**src/rtl/hsv_core_commit_arbiter.sv**
```systemverilog
// Round-robin commit arbiter: NUM_REQ execution-unit requesters feed one
// registered commit slot, with a flush mode that drops the pending entry.
module hsv_core_commit_arbiter #(
  parameter int NUM_REQ = 3,
  parameter int DATA_W  = 64
) (
  input  logic                        clk_core,
  input  logic                        rst_core,
  input  logic                        flush_req,
  output logic                        flush_ack,
  input  logic [NUM_REQ-1:0]          valid_i,
  output logic [NUM_REQ-1:0]          ready_o,
  input  logic [NUM_REQ*DATA_W-1:0]   data_i,
  output logic                        valid_o,
  input  logic                        ready_i,
  output logic [DATA_W-1:0]           data_o,
  output logic [$clog2(NUM_REQ)-1:0]  grant_o
);

  localparam int IDX_W = $clog2(NUM_REQ);

  typedef enum logic {ST_RUN, ST_FLUSH} state_e;

  state_e             state_q, state_d;
  logic               valid_q, valid_d;
  logic [DATA_W-1:0]  data_q, data_d;
  logic [IDX_W-1:0]   grant_q, grant_d;
  logic [IDX_W-1:0]   rr_ptr_q, rr_ptr_d;
  logic               flush_ack_q, flush_ack_d;

  logic [IDX_W-1:0]   gnt_idx;
  logic               gnt_found;
  logic               load_en;
  logic [DATA_W-1:0]  req_data [NUM_REQ];

  // Reset is folded into load_en so no requester sees ready while rst_core is high.
  assign load_en = (state_q == ST_RUN) && !flush_req && !rst_core && (!valid_q || ready_i);

  for (genvar gi = 0; gi < NUM_REQ; gi++) begin : g_req
    assign req_data[gi] = data_i[gi*DATA_W +: DATA_W];
    assign ready_o[gi]  = load_en && gnt_found && (gnt_idx == IDX_W'(gi));
  end

  // First valid requester at or after rr_ptr, wrapping modulo NUM_REQ.
  always_comb begin
    logic [IDX_W:0] cand;
    cand      = '0;
    gnt_idx   = '0;
    gnt_found = 1'b0;
    for (int i = 0; i < NUM_REQ; i++) begin
      cand = {1'b0, rr_ptr_q} + (IDX_W+1)'(i);
      if (cand >= (IDX_W+1)'(NUM_REQ)) begin
        cand = cand - (IDX_W+1)'(NUM_REQ);
      end
      if (!gnt_found && valid_i[cand[IDX_W-1:0]]) begin
        gnt_idx   = cand[IDX_W-1:0];
        gnt_found = 1'b1;
      end
    end
  end

  always_comb begin
    state_d  = state_q;
    valid_d  = valid_q;
    data_d   = data_q;
    grant_d  = grant_q;
    rr_ptr_d = rr_ptr_q;
    case (state_q)
      ST_RUN:   if (flush_req)  state_d = ST_FLUSH;
      ST_FLUSH: if (!flush_req) state_d = ST_RUN;
      default:  state_d = ST_RUN;
    endcase
    if (flush_req || state_q == ST_FLUSH) begin
      valid_d  = 1'b0;
      rr_ptr_d = '0;
    end else if (load_en && gnt_found) begin
      valid_d  = 1'b1;
      data_d   = req_data[gnt_idx];
      grant_d  = gnt_idx;
      rr_ptr_d = (gnt_idx == IDX_W'(NUM_REQ-1)) ? '0 : gnt_idx + IDX_W'(1);
    end else if (ready_i) begin
      valid_d = 1'b0;
    end
    flush_ack_d = (state_d == ST_FLUSH);
  end

  always_ff @(posedge clk_core) begin
    if (rst_core) begin
      state_q     <= ST_RUN;
      valid_q     <= 1'b0;
      data_q      <= '0;
      grant_q     <= '0;
      rr_ptr_q    <= '0;
      flush_ack_q <= 1'b0;
    end else begin
      state_q     <= state_d;
      valid_q     <= valid_d;
      data_q      <= data_d;
      grant_q     <= grant_d;
      rr_ptr_q    <= rr_ptr_d;
      flush_ack_q <= flush_ack_d;
    end
  end

  assign valid_o   = valid_q;
  assign data_o    = data_q;
  assign grant_o   = grant_q;
  assign flush_ack = flush_ack_q;

endmodule

```
**config.mk**
```make
export PLATFORM = ihp-sg13g2
export DESIGN_NAME = hsv_core_commit_arbiter
export DESIGN_NICKNAME = d
export VERILOG_FILES = /design/src/rtl/hsv_core_commit_arbiter.sv
export SDC_FILE = /design/constraint.sdc
export NUM_CORES = 1
export LEC_CHECK = 0
export BUFFER_PORTS_ARGS = -buffer_cell sg13g2_buf_2
export CORE_MARGIN = 25
export CORE_UTILIZATION = 50
export CTS_CLUSTER_DIAMETER = 150
export DETAILED_ROUTE_END_ITERATION = 6
export GPL_TIMING_DRIVEN = 0
export HOLD_SLACK_MARGIN = 0.1
export MAX_ROUTING_LAYER = Metal4
export PLACE_DENSITY = 0.91
export SETUP_SLACK_MARGIN = 0.1
export SYNTH_ARGS = -nofsm -noshare
export SYNTH_HDL_FRONTEND = slang
export SYNTH_SLANG_ARGS = --single-unit
```
**constraint.sdc**
```tcl
create_clock -name clk_core -period 3.6 [get_ports clk_core]
set_clock_uncertainty 0.1 [all_clocks]
set_input_delay 0.36 -clock clk_core [delete_from_list [all_inputs] [get_ports clk_core]]
set_output_delay 0.36 -clock clk_core [all_outputs]
set_load 0.02 [all_outputs]
```
# Yosys cells after proc, flatten, opt, wreduce, memory -nomap -nowiden
# Index checks and enable logic that the tools add are counted.
word_totals:
  register_bits: 70
  in_bits: 199
  output_inout_bits: 71
  word_cells: 65
op_classes:
  n_addsub: 6
  magnitude_cmp: 7
  n_eq_ne: 2
  n_mux: 22
  n_bitwise: 3
  reduce_logical: 20
ops:
  columns: ["cell", "n"]
  rows:
  - ["$bmux 64 s2", 1]
  - ["$mux 64", 2]
  - ["$mux 2", 7]
  - ["$logic_and 1x1->1", 9]
  - ["$lt 2x3->1 const B", 3]
  - ["$mux 1", 9]
  - ["$bmux 1 s2", 3]
  - ["$ge 3x2->1 const B", 2]
  - ["$sub 2x2->2 const B", 3]
  - ["$logic_not 1->1", 5]
  - ["$add 2x1->3 const B", 1]
  - ["$add 2x2->3 const B", 1]
  - ["$ge 3x3->1 const B", 1]
  - ["$not 2->3", 1]
  - ["$add 2x1->2 const B", 1]
  - ["$eq 2x1->1 const B", 1]
  - ["$eq 2x2->1 const B", 1]
  - ["$ge 2x2->1 const B", 1]
  - ["$logic_not 2->1", 1]
  - ["$logic_or 1x1->1", 2]
  - ["$not 1->1", 2]
  - ["$reduce_and 2->1", 1]
  - ["$reduce_bool 2->1", 1]
  - ["$reduce_or 2->1", 1]

# Depth between registers and ports, before layout
# Gate-level depths: netlist (run 1).
depth:
  ltp_word: 15
  ltp_mapped: 9
  ltp_nobuf: 5

# Worst setup path before layout (run 1)
# OpenSTA, ideal clock, no wires.
synth_path:
  path_type: "input-to-output"
  startpoint: "input valid_i[2]"
  endpoint: "output ready_o[1]"
  t_arrival_ns: 1.032
  required_ns: 3.140
  setup_slack_ns: 2.108
  path_stages: 7
  path_buffers: 2
  cell_sequence: "nor2b_1 -> o21ai_1 -> buf_1 -> buf_2 -> nand3_1 -> nand2b_1 -> inv_1"
synth_between:
  elab_chain_len: 11
  word_cells_on_any_way: 19
  classes_between: "eq/ne (1); mux (12); reduce/logical (6)"
synth_rtl:
  columns: ["element", "line_no", "source"]
  rows:
  - ["start: declaration", "11", "input logic [NUM_REQ-1:0] valid_i,"]
  - ["$bmux 1 s2", "55", "if (!gnt_found && valid_i[cand[IDX_W-1:0]]) begin"]
  - ["$mux 1 (not written as such)", "55", null]
  - ["$mux 1", "55", null]
  - ["$logic_not 1->1", "55", null]
  - ["$logic_and 1x1->1", "55", null]
  - ["$mux 1", "55", null]
  - ["$logic_not 1->1", "55", null]
  - ["$logic_and 1x1->1", "55", null]
  - ["$mux 2 / $mux 1 (equally long branches)", "55", null]
  - ["$eq 2x1->1 / $logic_and 1x1->1 (equally long branches)", "41", "assign ready_o[gi] = load_en && gnt_found && (gnt_idx == IDX_W'(gi));"]
  - ["$logic_and 1x1->1 *", "41", null]
  - ["end: declaration", "12", "output logic [NUM_REQ-1:0] ready_o,"]
# Mark *: on every way between the ends. The rest lies on a longest branch, timed or not. The select of a mux whose other input is x is not followed.

# Worst setup path in the final report (run 1)
layout_path:
  startpoint: "register rr_ptr_q[0]"
  endpoint: "output ready_o[1]"
layout_between:
  elab_chain_len: 13
  word_cells_on_any_way: 30
  classes_between: "add/sub (5); order compare (3); eq/ne (1); mux (15); reduce/logical (6)"
layout_rtl:
  columns: ["element", "line_no", "source"]
  rows:
  - ["start: declaration", "28", "logic [IDX_W-1:0] rr_ptr_q, rr_ptr_d;"]
  - ["start signal: assignment", "100", "rr_ptr_q <= rr_ptr_d;"]
  - ["parallel branches: the longest is 12 deep, another holds $add 2x1->3", null, null]
  - ["$logic_and 1x1->1 *", "41", null]
# Every way passes the cells marked *. The select of a mux whose other input is x is not followed.

==> results of run 1 <==
==> state kept, by name, indices dropped and copies added (netlist names) <==
signal	count
data_o	64
grant_o	2
rr_ptr_q	2
flush_ack	1
valid_o	1
==> worst max path at each step <==
stage	start	to	slack, ns	cells after the start
3_5_place_dp	valid_i[0]	ready_o[1]	1.51	11
2_1_floorplan	valid_i[2]	ready_o[1]	2.11	7
3_3_place_gp	valid_i[0]	ready_o[1]	1.83	9
6_report	rr_ptr_q[0]	ready_o[1]	1.35	10
4_1_cts	rr_ptr_q[0]	ready_o[1]	1.36	10
5_1_grt	rr_ptr_q[0]	ready_o[1]	1.23	10
==> stage by stage <==
step	std cells	total power (uW)	cell area (um^2)	setup WS [ns]
after global placement	1043	1460	13100	1.83
after detailed placement	1127	1490	13700	1.51
after global routing	1154	2530	14500	1.23
final	1154	2460	14500	1.35
after CTS	1154	2460	14500	1.36
after floorplan	776	1320	10700	2.11
==> power by group through the flow <==
| stage | clock [uW] | sequential [uW] | combinational, uW |
|---|---|---|---|
| finish | 964 | 1110 | 383 |
| CTS | 969 | 1110 | 376 |
| global placement | 0 | 1120 | 344 |
| detailed placement | 0 | 1120 | 373 |
| global route | 1000 | 1110 | 415 |
| floorplan | 0 | 1140 | 178 |
==> cell usage in the layout, fill, tap and decap left out, drive strengths merged, types with 5 or more instances in the layout <==
cell type,n
inv,77
and2,64
buf,458
or3,65
a21oi,133
a22oi,64
dfrbpq,70
and3,64
a221oi,64
tiehi,70
nand2b,5
==> logic make-up after synthesis <==
kind of cell | count (synthesis) | share of synthesized area (%)
AO/OA/AOI/OAI | 263 | 29.1
other | 1 | 0.0711
flip-flops | 70 | 33.6
AND/OR/NAND/NOR | 216 | 23.8
buffers and inverters | 157 | 13.4
==> metal layers <==
layer / wire length [um] / GRT usage (%) / vias to the layer above
Metal4: 2850 / 1.13 / 0
Metal5: 0 / - / -
Metal1: - / - / 3468
Metal2: 18200 / 33.3 / 3326
Metal3: 15000 / 18.2 / 388
==> final cells by class <==
type                       count  area (um^2)  share of cell area (%)
buffer                        90         1010                    6.92
clock buffer                  17          749                    5.15
sequential                    70         3430                    23.6
multi-input combinational    479         5400                    37.1
clock inverter                10         54.4                   0.374
tie                           70          508                    3.49
inverter                      67          365                    2.51
timing repair buffer         351         3030                    20.8
==> worst max-delay path: stages (launching register included) <==
cell and delay [ns]:
dfrbpq_1 0.22, nand2b_1 0.10, buf_2 0.09, buf_2 0.09, buf_1 0.18, buf_4 0.16, buf_1 0.16, nand3_1 0.15
nand2b_1 0.17, inv_1 0.05, buf_2 0.11
==> metrics.md, run 1 <==
| Metric | Value |
|---|---|
| Max clock buf depth | `2` |
| Final WL | `36100 um` |
| Violated checks | `max-fanout violations` |
| Final core occ | `73.2%` |
| Initial antenna violation count | `0` |
| Max-fanout violation count | `1` |
| Post-Syn Area per Cell | `14.4 um^2` |
| Worst-margin pin slew | `0.337 ns` |
| Hold path depth | `2` |
| R2R setup slack | `1.78 ns` |
| Kind of critical path | `flip-flop to output pin` |
| Power density over the cells | `169 nW/um^2` |
| Worst Hold End | `flush_ack` |
| Tap cells | `0` |
| Worst hold slack | `0.129 ns` |
| Clock power share | `39.2%` |
| Most frequent cell after synthesis | `a21oi_1` |
| FP Rows | `37` |
| Cells after Synth | `707` |
| Largest net degree at the start of global routing | `17` |
| Synth warn | `1` |
| Via-to-Cell Ratio | `6.22` |
| Initial Utilization | `51.4%` |
| Final Critical Period | `2.25 ns` |
| Area grow syn2layout | `42.5%` |
| Fraction of layout cells with a size suffix above 1 | `32.1%` |
| Leakage dissipation | `0.442 uW` |
| Synth cell types | `27` |
| Setup violations, final | `0` |
| Switching share of total power | `20.8%` |
| Unrepaired setup endpoints after global routing | `false` |
| Status | `finished with violations` |
| DIE WIDTH | `193 um` |
| Grt total ovfl | `0` |
| Final-stage net count | `1345` |
| Clk Latency, worst-skew pair | `0.30 ns` |
| Worst setup SP type | `flip-flop` |
| Hold_sp | `flush_req` |
| Post-cts hold buffer count | `0` |
| Post-synth top cells | `111 x a21oi_1, 70 x dfrbpq_1, 67 x inv_1, 65 x or3_1` |
| Post-CTS setup buffers | `0` |
| Post-Syn Area | `10200 um^2` |
| RR Startpoint | `rr_ptr_q[1]` |
| Antenna diode count | `0` |
| Wire length of the first global-routing pass | `52100 um` |
| Register bit total from synthesis | `70` |
| Synth top area cells | `dfrbpq_1 34%, a21oi_1 9.9%, a221oi_1 9.1%` |
| Antenna viol nets, final | `0` |
| Hold/Removal Path Class | `primary input to flip-flop` |
| Fill count | `934` |
| Combinational Power Share | `15.6%` |
| Top-area cell type share of the netlist area | `33.6%` |
| Root Buffer | `buf_8` |
| Post_cts resized | `0` |
| Max FO, Critical Path | `8` |
| Sequential share of the synthesized area | `33.6%` |
| Worst vdd ir | `1530 uV` |
| Number of port buffers | `267` |
| Cell Int Power | `1950 uW` |
| Initial drt markers | `739` |
| Clock sink total | `70` |
| Final Hold Vio Count | `0` |
| Core box area | `19900 um^2` |
| Die ar. | `37200 um^2` |
| Critical path required time | `3.14 ns` |
| Reg2reg end | `data_o[6]` |
| Tcrit/Tclk final | `62.4%` |
| Vias in the first global route | `7162` |
| TritonCTS clock tree | `built` |
| Cts bufs inserted | `17` |
| Crit path arrival time | `1.79 ns` |
| H-tree Lvls | `4` |
| Number of placed I/O pins | `270` |
| CTS clk-pin slew, worst paths | `0.03 ns` |
| Switching Power | `511 uW` |
| Main synth FF type | `dfrbpq_1` |
| Slew Limit Headroom | `86.6%` |
| Max Fclk | `445 MHz` |
| Tot GR Track Use | `17.6%` |
| Hpwl dp | `30000 um` |
| Die Y | `193 um` |
| Seq pwr share | `45.2%` |
| Fin Setup TNS | `0 ns` |
| Final Slew Violations | `0` |
| Synth area leader | `dfrbpq_1` |
| Max-Cap Viols | `0` |
| Reg2Reg Depth | `10` |
| Setup crit end kind | `output pin` |
| Via count | `7182` |
| DRC viols | `0` |
| Pre-Repair DR Iteration Count | `5` |
| Routability cong. | `0.744` |
| WL/cell | `31.2 um` |
No activity file was read; power rests on OpenSTA's default activity.
==> run 2: changes to the inputs <==
Settings changed: CORE_UTILIZATION 50 to 46, PLACE_DENSITY 0.91 to 0.88.
Clock period 3.6 ns to 1.9 ns, I/O delays scaled along.
==> run 2 against run 1 <==
Compared with the run above: the flow still finishes with violations (max-fanout violations); first-iteration DRC count increased by 13%; cell area is 9.0% higher; critical path depth down 1; largest power group unchanged.
==> metrics.md, run 2 (synthesis gave the netlist of run 1 again) <==
| Metric | Value |
|---|---|
| TritonCTS clock tree | `built` |
| Hpwl dp | `30300 um` |
| Critical path required time | `1.98 ns` |
| Pre-CTS setup slack | `0.0211 ns` |
| Hold/Removal Path Class | `primary input to flip-flop` |
| Status | `finished with violations` |
| Seq pwr share | `44.1%` |
| Number of placed I/O pins | `270` |
| Final core occ | `72.5%` |
| Leading cell types in the layout, fill and taps excluded | `307 x buf_2, 111 x a21oi_1, 107 x buf_1` |
| Max Fclk | `569 MHz` |
| RR Startpoint | `flush_ack` |
| Cts bufs inserted | `17` |
| Multi-input logic area | `5410 um^2` |
| Most common cell after layout, fill and taps aside | `buf_2` |
| Via count | `7764` |
| Kind of critical path | `flip-flop to flip-flop` |
| Final Slew Violations | `0` |
| Violated checks | `max-fanout violations` |
| Tcrit/Tclk final | `92.4%` |
| Grt total ovfl | `0` |
| Tot GR Track Use | `18.1%` |
| Clock power share | `38.3%` |
| Max reg flops | `64` |
| Final-stage net count | `1422` |
| Antenna viol nets, final | `0` |
| Initial Utilization | `46.7%` |
| Post-route insts no fill | `1231` |
| Leakage dissipation | `0.510 uW` |
| Vias in the first global route | `7446` |
| DP Cell Count | `1127` |
| Initial antenna violation count | `0` |
| Hold_sp | `data_i[35]` |
| Fraction of layout cells with a size suffix above 1 | `31.0%` |
| Reg area | `3430 um^2` |
| WL/cell | `32.2 um` |
| Final Cell Area | `15900 um^2` |
| Max-Cap Viols | `0` |
| Min setup slack post-route | `0.144 ns` |
| Worst setup SP type | `flip-flop` |
| Area grow syn2layout | `55.2%` |
| Max clock buf depth | `2` |
| Combinational Power Share | `17.6%` |
| Cell Int Power | `3780 uW` |
| Switching Power | `1010 uW` |
| Core box area | `21900 um^2` |
| Tap cells | `0` |
| Fill count | `1010` |
| DP Area | `13700 um^2` |
| DIE WIDTH | `199 um` |
| Clk Latency, worst-skew pair | `0.29 ns` |
| Power density over the cells | `302 nW/um^2` |
| Initial drt markers | `838` |
| DRC viols | `0` |
| CTS clk-pin slew, worst paths | `0.03 ns` |
| Setup crit end kind | `flip-flop` |
| Setup violations, final | `0` |
| Fin Setup TNS | `0 ns` |
| Final Critical Period | `1.76 ns` |
| Via-to-Cell Ratio | `6.31` |
| Worst vdd ir | `11300 uV` |
| Max FO, Critical Path | `8` |
| Routability cong. | `0.717` |
| Crit path arrival time | `1.83 ns` |
| Antenna diode count | `0` |
| Final Hold Vio Count | `0` |
| Switching share of total power | `21.0%` |
| Final WL | `39600 um` |
| H-tree Lvls | `4` |
| Unrepaired setup endpoints after global routing | `true` |
| Root Buffer | `buf_8` |
| Slew Limit Headroom | `89.2%` |
| Number of port buffers | `267` |
| Die Y | `199 um` |
| Worst-margin pin slew | `0.271 ns` |
| Clock sink total | `70` |
| Max-fanout violation count | `1` |
| Wire length of the first global-routing pass | `57300 um` |
| Worst setup startpoint | `flush_ack` |
| Pre-Repair DR Iteration Count | `5` |
| FP Rows | `39` |
| Largest net degree at the start of global routing | `17` |
| Die ar. | `39600 um^2` |
==> run 2: cell type report <==
cell class                      instances  share of cell area, %
Tie cell                               70                   3.20
Clock buffer                           17                   4.73
Inverter                               67                   2.31
Timing Repair Buffer                  428                   27.2
Multi-Input combinational cell        479                   34.1
Sequential cell                        70                   21.6
Buffer                                 90                   6.44
Clock inverter                         10                  0.343
==> run 2: per-layer routing <==
| layer | up-vias | part of all wire, % | routed length, um | global-route usage, % |
|---|---|---|---|---|
| Metal3 | 524 | 38 | 15200 | 17.3 |
| Metal2 | 3615 | 51 | 20300 | 35.8 |
| Metal4 | 0 | 10 | 4120 | 1.33 |
| Metal1 | 3625 | - | - | - |
| Metal5 | - | 0 | 0 | - |
==> run 2: path summary, 6_finish.rpt <==
kind,endpoint,slack (ns),cells past startpoint
worst min register to register,rr_ptr_q[0],0.22,2
worst max-delay path,data_o[22],0.14,9
worst max register to register,data_o[22],0.14,9
worst min-delay path,data_o[35],0.14,6
==> run 2: metrics by stage <==
step	total power (uW)	hold slack, ns
2_1_floorplan	2490	0.180
5_1_grt	4920	0.142
3_5_place_dp	2830	0.191
4_1_cts	4750	0.124
3_3_place_gp	2770	0.188
6_report	4780	0.137
==> run 2: critical path: stages (launching register included) <==
cell and delay (ns):
dfrbpq_1 0.21, nor3_2 0.15, nand3_1 0.14, a21oi_2 0.13
buf_8 0.11, buf_2 0.15, buf_4 0.14, a22oi_1 0.08
a21oi_1 0.08, dlygate4sd3_1 0.37
==> run 2: power by group through the flow <==
| stage | Clock, uW | Sequential (uW) | Combinational (uW) |
|---|---|---|---|
| after floorplan | 0 | 2160 | 337 |
| after global placement | 0 | 2120 | 654 |
| after detailed placement | 0 | 2120 | 712 |
| after CTS | 1840 | 2110 | 811 |
| after global routing | 1910 | 2110 | 907 |
| final | 1830 | 2110 | 844 |
==> run 2: what timing repair did <==
| action | CTS | global route |
|---|---|---|
| resized for setup | 7 | 11 |
| setup endpoints to repair | 8 | 41 |
| setup buffers | 1 | 3 |
| pin swaps | 0 | 1 |
| hold buffers | 73 | 0 |
| endpoints found under the hold margin | 68 | 0 |
